File: src/rtl/ripple_cnt_reader_pkg.sv
// rtl/ripple_cnt_reader_pkg.sv - shared types, default widths and step arithmetic for ripple_cnt_reader
package rcr_pkg;

  localparam int CNT_W_DEF         = 4;
  localparam int ACC_W_DEF         = 16;
  localparam int STABLE_CYCLES_DEF = 3;
  localparam int MAX_STEP_DEF      = 4;

  typedef enum logic [1:0] {IDLE, SETTLE, UPDATE} state_t;

  // Direction picks which way around the modulo-2^cnt_w ring the counter moved.
  function automatic int step_calc(input int cand, input int last, input logic dir, input int cnt_w);
    int mask;
    mask = (1 << cnt_w) - 1;
    if (dir) step_calc = (cand - last) & mask;
    else     step_calc = -((last - cand) & mask);
  endfunction

endpackage

File: src/rtl/ripple_cnt_reader_if.sv
// rtl/ripple_cnt_reader_if.sv - counter input / accumulator output bundle for ripple_cnt_reader
interface ripple_cnt_reader_if
  import rcr_pkg::*;
#(
  parameter int CNT_W = CNT_W_DEF,
  parameter int ACC_W = ACC_W_DEF
) ();

  logic [CNT_W-1:0] cnt_async;
  logic             up_down;
  logic             clr;
  logic [ACC_W-1:0] acc;
  logic [CNT_W-1:0] delta;
  logic             acc_valid;
  logic             step_err;
  logic             sat;

  modport master (output cnt_async, up_down, clr,
                  input  acc, delta, acc_valid, step_err, sat);
  modport slave  (input  cnt_async, up_down, clr,
                  output acc, delta, acc_valid, step_err, sat);

endinterface

File: src/rtl/ripple_cnt_reader_sync_2ff.sv
// rtl/ripple_cnt_reader_sync_2ff.sv - parameterised-width two-flop synchroniser, async active-high reset
module sync_2ff #(
  parameter int W = 1
) (
  input  logic         clk,
  input  logic         rst,
  input  logic [W-1:0] d,
  output logic [W-1:0] q
);

  logic [W-1:0] meta_q;
  logic [W-1:0] sync_q;

  always_ff @(posedge clk or posedge rst) begin
    if (rst) begin
      meta_q <= '0;
      sync_q <= '0;
    end else begin
      meta_q <= d;
      sync_q <= meta_q;
    end
  end

  assign q = sync_q;

endmodule

File: src/rtl/ripple_cnt_reader.sv
// rtl/ripple_cnt_reader.sv - glitch-filtered reader/accumulator for an async up/down ripple counter
// Optional clamp-on-overflow accumulator: define RCR_SATURATE_EN.
module ripple_cnt_reader
  import rcr_pkg::*;
#(
  parameter int CNT_W         = CNT_W_DEF,
  parameter int ACC_W         = ACC_W_DEF,
  parameter int STABLE_CYCLES = STABLE_CYCLES_DEF,
  parameter int MAX_STEP      = MAX_STEP_DEF
) (
  input  logic                clk,
  input  logic                rst,
  ripple_cnt_reader_if.slave  bus
);

  localparam int SC_W = $clog2(STABLE_CYCLES + 1);

  logic [CNT_W:0]   sync_out;
  logic [CNT_W-1:0] s_cnt;
  logic             s_dir;

  sync_2ff #(.W(CNT_W + 1)) u_sync (
    .clk (clk),
    .rst (rst),
    .d   ({bus.up_down, bus.cnt_async}),
    .q   (sync_out)
  );

  assign s_dir = sync_out[CNT_W];
  assign s_cnt = sync_out[CNT_W-1:0];

  state_t           state_q, state_d;
  logic [CNT_W-1:0] cand_q, cand_d;
  logic [SC_W-1:0]  scnt_q, scnt_d;
  logic [CNT_W-1:0] last_q, last_d;
  logic [ACC_W-1:0] acc_q, acc_d;
  logic [CNT_W-1:0] delta_q, delta_d;
  logic             valid_q, valid_d;
  logic             err_q, err_d;
  int               step_i;
  int               step_mag;
`ifdef RCR_SATURATE_EN
  logic             sat_q, sat_d;
  logic [ACC_W:0]   sum;
`endif

  always_comb begin
    state_d  = state_q;
    cand_d   = cand_q;
    scnt_d   = scnt_q;
    last_d   = last_q;
    acc_d    = acc_q;
    delta_d  = delta_q;
    valid_d  = 1'b0;
    err_d    = err_q;
    step_i   = 0;
    step_mag = 0;
`ifdef RCR_SATURATE_EN
    sat_d    = sat_q;
    sum      = '0;
`endif
    case (state_q)
      IDLE: begin
        if (s_cnt != last_q) begin
          cand_d  = s_cnt;
          scnt_d  = SC_W'(1);
          state_d = (STABLE_CYCLES <= 1) ? UPDATE : SETTLE;
        end
      end
      SETTLE: begin
        if (s_cnt != cand_q) begin
          cand_d = s_cnt;
          scnt_d = SC_W'(1);
        end else begin
          scnt_d = scnt_q + SC_W'(1);
          // A ripple that settles back onto the old value is not a count.
          if (int'(scnt_q) + 1 >= STABLE_CYCLES)
            state_d = (cand_q == last_q) ? IDLE : UPDATE;
        end
      end
      UPDATE: begin
        step_i   = step_calc(int'(cand_q), int'(last_q), s_dir, CNT_W);
        step_mag = (step_i < 0) ? -step_i : step_i;
`ifdef RCR_SATURATE_EN
        sum = {acc_q[ACC_W-1], acc_q} + (ACC_W + 1)'(step_i);
        if (sum[ACC_W] != sum[ACC_W-1]) begin
          acc_d = sum[ACC_W] ? {1'b1, {(ACC_W-1){1'b0}}} : {1'b0, {(ACC_W-1){1'b1}}};
          sat_d = 1'b1;
        end else begin
          acc_d = sum[ACC_W-1:0];
        end
`else
        acc_d = acc_q + ACC_W'(step_i);
`endif
        if (step_mag > MAX_STEP) err_d = 1'b1;
        delta_d = CNT_W'(step_i);
        last_d  = cand_q;
        valid_d = 1'b1;
        state_d = IDLE;
      end
      default: state_d = IDLE;
    endcase
    // Clear beats a coincident update for the accumulator and flags only.
    if (bus.clr) begin
      acc_d = '0;
      err_d = 1'b0;
`ifdef RCR_SATURATE_EN
      sat_d = 1'b0;
`endif
    end
  end

  always_ff @(posedge clk or posedge rst) begin
    if (rst) begin
      state_q <= IDLE;
      cand_q  <= '0;
      scnt_q  <= '0;
      last_q  <= '0;
      acc_q   <= '0;
      delta_q <= '0;
      valid_q <= 1'b0;
      err_q   <= 1'b0;
`ifdef RCR_SATURATE_EN
      sat_q   <= 1'b0;
`endif
    end else begin
      state_q <= state_d;
      cand_q  <= cand_d;
      scnt_q  <= scnt_d;
      last_q  <= last_d;
      acc_q   <= acc_d;
      delta_q <= delta_d;
      valid_q <= valid_d;
      err_q   <= err_d;
`ifdef RCR_SATURATE_EN
      sat_q   <= sat_d;
`endif
    end
  end

  assign bus.acc       = acc_q;
  assign bus.delta     = delta_q;
  assign bus.acc_valid = valid_q;
  assign bus.step_err  = err_q;
`ifdef RCR_SATURATE_EN
  assign bus.sat       = sat_q;
`else
  assign bus.sat       = 1'b0;
`endif

endmodule

File: src/flat_wrapper.sv
// flat-port wrapper written by rule: the top's interface ports become plain ports
module ripple_cnt_reader_flat import rcr_pkg::*;
#(
  parameter int CNT_W         = CNT_W_DEF,
  parameter int ACC_W         = ACC_W_DEF,
  parameter int STABLE_CYCLES = STABLE_CYCLES_DEF,
  parameter int MAX_STEP      = MAX_STEP_DEF
)
  (clk, rst, bus_cnt_async, bus_up_down, bus_clr, bus_acc, bus_delta, bus_acc_valid, bus_step_err, bus_sat);
  ripple_cnt_reader_if #(.CNT_W(CNT_W), .ACC_W(ACC_W)) bus_i ();
  input  logic clk;
  input  logic rst;
  input wire logic [$bits(bus_i.cnt_async)-1:0] bus_cnt_async;
  input wire logic [$bits(bus_i.up_down)-1:0] bus_up_down;
  input wire logic [$bits(bus_i.clr)-1:0] bus_clr;
  output wire logic [$bits(bus_i.acc)-1:0] bus_acc;
  output wire logic [$bits(bus_i.delta)-1:0] bus_delta;
  output wire logic [$bits(bus_i.acc_valid)-1:0] bus_acc_valid;
  output wire logic [$bits(bus_i.step_err)-1:0] bus_step_err;
  output wire logic [$bits(bus_i.sat)-1:0] bus_sat;
  assign bus_i.cnt_async = bus_cnt_async;
  assign bus_i.up_down = bus_up_down;
  assign bus_i.clr = bus_clr;
  assign bus_acc = bus_i.acc;
  assign bus_delta = bus_i.delta;
  assign bus_acc_valid = bus_i.acc_valid;
  assign bus_step_err = bus_i.step_err;
  assign bus_sat = bus_i.sat;
  ripple_cnt_reader #(.CNT_W(CNT_W), .ACC_W(ACC_W), .STABLE_CYCLES(STABLE_CYCLES), .MAX_STEP(MAX_STEP)) u_core (.clk(clk), .rst(rst), .bus(bus_i));
endmodule
File: config.mk
export PLATFORM = asap7
export DESIGN_NAME = ripple_cnt_reader_flat
export DESIGN_NICKNAME = d
export VERILOG_FILES = /design/src/rtl/ripple_cnt_reader_pkg.sv /design/src/rtl/ripple_cnt_reader_if.sv /design/src/rtl/ripple_cnt_reader_sync_2ff.sv /design/src/rtl/ripple_cnt_reader.sv /design/src/flat_wrapper.sv
export SDC_FILE = /design/constraint.sdc
export NUM_CORES = 1
export LEC_CHECK = 0
export BUFFER_PORTS_ARGS = -buffer_cell BUFx2_ASAP7_75t_R
export CAP_MARGIN = 40
export CORE_MARGIN = 0.75
export CORE_UTILIZATION = 61
export CORNER = WC
export CTS_BUF_LIST = BUFx8_ASAP7_75t_R
export CTS_CLUSTER_DIAMETER = 30
export CTS_CLUSTER_SIZE = 12
export DETAILED_ROUTE_END_ITERATION = 8
export PLACE_DENSITY = 0.83
export SLEW_MARGIN = 30
export SYNTH_ARGS = -nofsm -noshare
export SYNTH_HDL_FRONTEND = slang
export SYNTH_SLANG_ARGS = --single-unit
File: constraint.sdc
# times in ps, capacitances in fF
create_clock -name clk -period 1060 [get_ports clk]
set_clock_uncertainty 10 [all_clocks]
set_input_delay 159 -clock clk [delete_from_list [all_inputs] [get_ports clk]]
set_output_delay 159 -clock clk [all_outputs]
set_load 5 [all_outputs]
==> metrics.log, run 1 <==
INFO  metric post_dp_hpwl = 579 microns
INFO  metric synth_largest_area_cell = DFFASRHQNx1_ASAP7_75t_R
INFO  metric core_area = 71.0 sq um
INFO  metric leakage = 0.525 uW
INFO  metric timing.setup.tns = 0 ps
INFO  metric final_critical_path_share_of_the_clock_period = 0.861
INFO  metric clk_transition_reported_paths = 27 ps
INFO  metric first_pass_grt_wire_length = 1.29 mm
INFO  metric firstDrtPassIters = 4
INFO  metric layout-drive-gt1-share = 0.324
INFO  metric final_critical_path_setup_slack = 148 ps
INFO  metric die_area = 99.7 sq um
INFO  metric data_arrival_time_at_the_worst_slack_endpoint = 944 ps
INFO  metric ctsRootBufferMaster = BUFx8_ASAP7_75t_R
INFO  metric cp.required = 1092 ps
INFO  metric r2r_end = u_core.bus.acc[12]
INFO  metric flow.area_growth_from_synthesis = 11.3%
INFO  metric regToRegStartpoint = u_core.last_q[0]
INFO  metric slew_limit_headroom = 0.440
INFO  metric num_antenna_cells = 0
INFO  metric clock_sinks = 44
INFO  metric clkLatencyLatePin = 70 ps
INFO  metric timing.critical_path.cells = INVx1 > NAND2x1 > FAx1 > FAx1 > FAx1 > INVx1 > FAx1 > AND4x1 > OAI21x1 > OR5x1 > AO21x1 > XNOR2x2 > AND2x2
INFO  metric hold_start = u_core.u_sync.meta_q[0]
INFO  metric synth_largest_type_area_fraction = 0.380
INFO  metric synth_unique_cells = 44
INFO  metric detailedRoute.firstIterationViolations = 65
INFO  metric rsz0062_at_grt = no
INFO  metric place.gp.congestion = 0.569
INFO  metric synth-warning-count = 1
INFO  metric drcViolationCount = 0
INFO  metric synth_sequential_area_ratio = 0.380
INFO  metric ys_seq_elements = 44
INFO  metric worst_setup_path_end_kind = flop
INFO  metric min_path_cells = 1
INFO  metric path_depth_of_the_worst_reg2reg_path = 13
INFO  metric cts_made_buffers = 5
INFO  metric cp_common_cell = FAx1_ASAP7_75t_R
INFO  metric syn_area = 43.9 sq um
INFO  metric critical_path_class = flop to flop
INFO  metric synthTopCellsByArea = DFFASRHQNx1_ASAP7_75t_R (38%), OR3x1_ASAP7_75t_R (4.6%), INVx1_ASAP7_75t_R (4.5%)
INFO  metric start_kind = flop
INFO  metric cts_htree_levels = 2
INFO  metric finalPower = 108 uW
INFO  metric syn_avg_cell_area = 0.138 sq um
INFO  metric ctsHoldBuffers = 0
INFO  metric synth-compound-area-share = 0.180
INFO  metric postCtsSetupBuffers = 0
INFO  metric routedWlPerCell = 1.80 microns
INFO  metric antenna_nets_post_route = 0
INFO  metric boundaryPins = 31
INFO  metric grt_overflow_total = 0
INFO  metric crit_fanout = 6
INFO  metric drv_slew = 0
INFO  metric worstMarginPinSlew = 179 ps
INFO  metric tritoncts = done
INFO  metric async_reset_ff_frac = 1.00
INFO  metric ctsLongestPathBuffers = 2
INFO  metric ys_dominant_reg_cell = DFFASRHQNx1_ASAP7_75t_R
INFO  metric power.density = 2210 nW/um^2
INFO  metric cpMaxStageDelayCell = FAx1_ASAP7_75t_R
INFO  metric dr_total_vias = 3045
INFO  metric place.port_buffers = 29
INFO  metric run_status = finished clean
INFO  metric setup_viol = 0
INFO  metric minimum_clock_period_after_layout = 912 ps
INFO  metric die_height = 9.99 microns
INFO  metric grt_start_max_net_pins = 29
INFO  metric critical-path-max-stage-delay = 129 ps
INFO  metric synth.most_common_cell = INVx1_ASAP7_75t_R
INFO  metric syn_inst = 319
INFO  metric post_cts_resized = 0
INFO  metric fillers = 352
INFO  metric die_w = 9.99 microns
INFO  metric synth-adder-area-share = 0.0246
INFO  metric via_count_of_the_first_global_routing_pass = 2737
INFO  metric fmax = 1100 MHz
INFO  metric synth_top_cells_by_count = INVx1_ASAP7_75t_R (45), DFFASRHQNx1_ASAP7_75t_R (44), OR3x1_ASAP7_75t_R (23)
INFO  metric post-place-ws = 150 ps
INFO  metric globalRouteTotalUtil = 0.101
INFO  metric synth_comb_area_leader = simple AND/OR/NAND/NOR gates
INFO  metric rows = 31
INFO  metric post_synth_xor_area_fraction = 0.0803
INFO  metric postRouteWirelength = 790 microns
INFO  metric start_util = 0.619
INFO  metric hold_violations = 0
INFO  metric num-nets-final = 388
INFO  metric setup.reg_to_reg.worst_slack = 148 ps
INFO  metric min-delay-path-class = flop to flop
INFO  metric hold_end = u_core.u_sync.q[0]
INFO  metric synthSimpleGateAreaFrac = 0.233
INFO  metric cap_viol_max_count = 0
INFO  metric avgViaCountPerCell = 6.94
INFO  metric vdd_ir_drop_max = 0.000822 V
[layout make-up]
cell class,count,area (sq um),area share
multi-input combinational,201,22.8,0.466
sequential,44,16.7,0.341
timing repair buffer,32,2.33,0.0477
inverter,47,2.19,0.0447
tie,45,1.97,0.0403
tap,62,1.81,0.0370
clock buffer,5,0.875,0.0179
clock inverter,3,0.277,0.00566
[cells in the final DEF (no fill, tap or decap), drive strengths merged, types with 4 or more instances in the layout]
| cell | count |
|---|---|
| NAND2 | 19 |
| AND4 | 12 |
| OA211 | 8 |
| XNOR2 | 10 |
| AOI21 | 7 |
| INV | 50 |
| FA | 4 |
| TIEHI | 44 |
| OAI21 | 4 |
| XOR2 | 12 |
| AND2 | 16 |
| BUF | 37 |
| OR3 | 23 |
| OR4 | 9 |
| OR5 | 6 |
| AND3 | 15 |
| OA21 | 18 |
| AO21 | 15 |
| DFFASRHQN | 44 |
[routing by layer]
layer	vias to the layer above	routed length, microns	track usage
M1	1146	-	-
M2	1663	285	0.237
M3	217	401	0.207
M4	19	88	0.0255
M5	0	14	0.0215
M6	0	0	0
M7	-	0	0
[per-stage QoR]
stage	cells	instance area (sq um)	util	hold WS, ps
4_1_cts	439	48.9	0.689	57.6
3_3_place_gp	431	47.7	0.673	57.6
2_1_floorplan	362	45.8	-	57.2
6_report	439	48.9	0.689	57.3
5_1_grt	439	48.9	0.689	60.5
3_5_place_dp	431	47.7	0.673	57.9
[flip-flops by register name, summed over array words and instances (netlist names)]
register / cells
u_core.bus.step_err: 1
u_core.scnt_q: 2
u_core.bus.delta: 4
u_core.bus.acc: 16
u_core.cand_q: 4
u_core.bus.acc_valid: 1
u_core.u_sync.meta_q: 5
u_core.last_q: 4
u_core.u_sync.q: 5
u_core.state_q: 2
[kinds of logic (layout without fill, tap and decap cells)]
family / Yosys count / in the layout
xor+xnor: 22 / 22
buf+inv: 72 / 87
fa+ha+maj: 6 / 6
simple gates: 107 / 107
flops: 44 / 44
compound gates: 66 / 66
other cells: 2 / 45
[report_power, final]
part / switching, uW / leakage [uW] / total [uW] / internal (uW)
Sequential: 6.09 / 0.0919 / 37.8 / 31.6
Combinational: 21.6 / 0.412 / 42.2 / 20.2
Clock: 14.3 / 0.0211 / 28.2 / 13.9
[worst max-delay path: cells and delay by family, from the launching register on]
kind | cells | cell delay, ps
simple gates | 4 | 200
xor+xnor | 1 | 43
buf+inv | 2 | 90
flops | 1 | 119
compound gates | 2 | 56
fa+ha+maj | 4 | 365
[worst max path at each step]
stage / to / startpoint / slack [ps]
after global routing: u_core.bus.acc[12] / u_core.last_q[0] / 107
after detailed placement: u_core.bus.acc[12] / u_core.last_q[0] / 150
final: u_core.bus.acc[12] / u_core.last_q[0] / 148
after global placement: u_core.bus.acc[12] / u_core.last_q[0] / 162
after CTS: u_core.bus.acc[12] / u_core.last_q[0] / 148
after floorplan: u_core.bus.acc[12] / u_core.last_q[0] / 207
No activity file was read; power rests on OpenSTA's default activity.
==> inputs of run 2 (changes only) <==
--- a/config.mk
+++ b/config.mk
@@ -8,13 +8,13 @@
 export BUFFER_PORTS_ARGS = -buffer_cell BUFx2_ASAP7_75t_R
 export CAP_MARGIN = 40
 export CORE_MARGIN = 0.75
-export CORE_UTILIZATION = 61
+export CORE_UTILIZATION = 45
 export CORNER = WC
 export CTS_BUF_LIST = BUFx8_ASAP7_75t_R
 export CTS_CLUSTER_DIAMETER = 30
 export CTS_CLUSTER_SIZE = 12
 export DETAILED_ROUTE_END_ITERATION = 8
-export PLACE_DENSITY = 0.83
+export PLACE_DENSITY = 0.65
 export SLEW_MARGIN = 30
 export SYNTH_ARGS = -nofsm -noshare
 export SYNTH_HDL_FRONTEND = slang
==> metrics.log, run 2 (synthesized netlist as in run 1, its figures left out) <==
INFO  metric detailedRoute.firstIterationViolations = 53 (-18%)
INFO  metric critical_path_class = flop to flop
INFO  metric seqPwrFrac = 0.346 (-0.003)
INFO  metric ctsHoldBuffers = 0 (unchanged)
INFO  metric timing.critical_path.cells = INVx1 > NAND2x1 > FAx1 > FAx1 > FAx1 > INVx1 > FAx1 > AND4x1 > OAI21x1 > OR5x1 > AO21x1 > XNOR2x2 > AND2x2
INFO  metric rows = 36 (+16%)
INFO  metric switchingPower = 42.8 uW (+1.9%)
INFO  metric final_critical_path_setup_slack = 137 ps (-10.1 ps)
INFO  metric cts_htree_levels = 2 (unchanged)
INFO  metric place.port_buffers = 29 (unchanged)
INFO  metric post_cts_resized = 0 (unchanged)
INFO  metric leakage = 0.525 uW (unchanged)
INFO  metric grt_overflow_total = 0 (unchanged)
INFO  metric cap_viol_max_count = 0 (unchanged)
INFO  metric largest_register_ff_count = 16 (unchanged)
INFO  metric flow.area_growth_from_synthesis = 11.9%
INFO  metric drcViolationCount = 0 (unchanged)
INFO  metric worst_setup_path_end_kind = flop
INFO  metric tritoncts = done
INFO  metric data_arrival_time_at_the_worst_slack_endpoint = 955 ps (+11 ps)
INFO  metric antenna_nets_post_route = 0 (unchanged)
INFO  metric minimum_clock_period_after_layout = 923 ps (+10.1 ps)
INFO  metric firstDrtPassIters = 3 (-1)
INFO  metric num_antenna_cells = 0 (unchanged)
INFO  metric cp_common_cell = FAx1_ASAP7_75t_R
INFO  metric cts_made_buffers = 5 (unchanged)
INFO  metric path_depth_of_the_worst_reg2reg_path = 13 (unchanged)
INFO  metric die_w = 11.4 microns (+14%)
INFO  metric crit_fanout = 6 (unchanged)
INFO  metric p_int = 65.7 uW (about the same)
INFO  metric clk_transition_reported_paths = 28 ps (about the same)
INFO  metric avgViaCountPerCell = 6.70 (-3.4%)
INFO  metric fillers = 506 (+44%)
INFO  metric place.gp.congestion = 0.569 (+0.11%)
INFO  metric min_path_cells = 1 (unchanged)
INFO  metric run_status = finished clean
INFO  metric worstMarginPinSlew = 186 ps (+7.25 ps)
INFO  metric power.share.clock = 0.264 (+0.003)
INFO  metric layout-drive-gt1-share = 0.324 (unchanged)
INFO  metric ctsLongestPathBuffers = 2 (unchanged)
INFO  metric post-place-ws = 142 ps (-8.09 ps)
INFO  metric first_pass_grt_wire_length = 1.35 mm (+5.0%)
INFO  metric min-delay-path-class = flop to flop
INFO  metric setup_viol = 0 (unchanged)
INFO  metric core_area = 95.5 sq um (+35%)
INFO  metric post_dp_hpwl = 617 microns (+6.6%)
INFO  metric slew_limit_headroom = 0.418 (-0.0227)
INFO  metric postRouteWirelength = 829 microns (+4.9%)
INFO  metric boundaryPins = 31 (unchanged)
INFO  metric fmax = 1080 MHz (-1.1%)
INFO  metric die_height = 11.4 microns (+14%)
INFO  metric die_area = 130 sq um (+30%)
INFO  metric cp.required = 1093 ps (about the same)
INFO  metric mostFrequentLayoutCells = INVx1_ASAP7_75t_R (44), DFFASRHQNx1_ASAP7_75t_R (44), TIEHIx1_ASAP7_75t_R (44)
INFO  metric grt_start_max_net_pins = 29 (unchanged)
INFO  metric cpMaxStageDelayCell = FAx1_ASAP7_75t_R
INFO  metric clock_sinks = 44 (unchanged)
INFO  metric critical-path-max-stage-delay = 132 ps (+3 ps)
INFO  metric start_util = 0.460 (-0.159)
INFO  metric timing.setup.tns = 0 ps (unchanged)
INFO  metric hold_violations = 0 (unchanged)
INFO  metric globalRouteTotalUtil = 0.0824 (-0.0183)
INFO  metric rsz0062_at_grt = no
INFO  metric final_critical_path_share_of_the_clock_period = 0.870 (+0.00950)
INFO  metric drv_slew = 0 (unchanged)
INFO  metric routedWlPerCell = 1.85 microns (+2.6%)
INFO  metric postCtsSetupBuffers = 0 (unchanged)
INFO  metric clkLatencyLatePin = 70 ps (about the same)
INFO  metric placed_cells = 441 (+2.3%)
INFO  metric num-nets-final = 388 (unchanged)
INFO  metric power.combinational.fraction = 0.390 (about the same)
INFO  metric power.density = 2220 nW/um^2 (+0.12%)
INFO  metric vdd_ir_drop_max = 0.000728 V (-11%)
INFO  metric dr_total_vias = 3008 (-1.2%)
INFO  metric netSwitchingFraction = 0.393 (+0.00444)
INFO  metric start_kind = flop
INFO  metric ctsRootBufferMaster = BUFx8_ASAP7_75t_R
INFO  metric final_cell_count_no_fill = 449 (+2.3%)
INFO  metric utilization_after_layout = 0.515 (-0.174)
INFO  metric via_count_of_the_first_global_routing_pass = 2706 (-1.1%)
==> run 2: cell counts in the layout (fill, tap and decap cells not counted) <==
Identical to the previous run, type by type.
==> run 2: worst max-delay path: cells and delay by family (launching register included) <==
| kind | cells | cell delay (ps) |
|---|---|---|
| AO/OA/AOI/OAI | 2 | 54 |
| adder cells (fa/ha/maj) | 4 | 374 |
| buffers and inverters | 2 | 93 |
| AND/OR/NAND/NOR | 4 | 200 |
| flip-flops | 1 | 118 |
| XOR/XNOR | 1 | 43 |
==> run 2: final cells by class <==
| cell class | count | area [sq um] | area share |
|---|---|---|---|
| Multi-Input combinational cell | 201 | 22.8 | 0.463 |
| Sequential cell | 44 | 16.7 | 0.339 |
| Timing Repair Buffer | 32 | 2.33 | 0.0474 |
| Inverter | 47 | 2.19 | 0.0445 |
| Tap cell | 72 | 2.10 | 0.0427 |
| Tie cell | 45 | 1.97 | 0.0400 |
| Clock buffer | 5 | 0.875 | 0.0178 |
| Clock inverter | 3 | 0.277 | 0.00563 |
==> run 2: per-layer routing <==
metal / wire [microns] / vias to the layer above / global-route usage
M1: - / 1146 / -
M2: 339 / 1709 / 0.203
M3: 412 / 133 / 0.162
M4: 61 / 20 / 0.0189
M5: 16 / 0 / 0.0189
M6: 0 / 0 / 0
M7: 0 / - / 0
==> run 2: worst paths after layout <==
kind / startpoint / end / slack, ps
setup reg to reg: u_core.last_q[0] / u_core.bus.acc[12] / 137
setup / recovery: u_core.last_q[0] / u_core.bus.acc[12] / 137
hold reg to reg: u_core.u_sync.meta_q[1] / u_core.u_sync.q[1] / 57
min in group asynchronous: rst / u_core.u_sync.meta_q[4] / 102
max in group asynchronous: rst / u_core.last_q[2] / 779
hold / removal: u_core.u_sync.meta_q[1] / u_core.u_sync.q[1] / 57
==> run 2: through the flow <==
step	total power, uW	area [sq um]	hold slack (ps)
final	109	49.2	56.7
after detailed placement	80.7	48.0	58.0
after global placement	80.4	48.0	57.9
after floorplan	76.9	45.8	57.2
after global routing	113	49.2	59.4
after CTS	109	49.2	57.8
==> run 2: power by group through the flow <==
stage,sequential (uW),clock [uW],combinational [uW]
2_1_floorplan,35.2,0,41.6
6_report,37.7,28.8,42.6
4_1_cts,37.7,29.1,42.5
3_5_place_dp,38.3,0,42.3
3_3_place_gp,38.2,0,42.2
5_1_grt,38.2,30.4,44.5
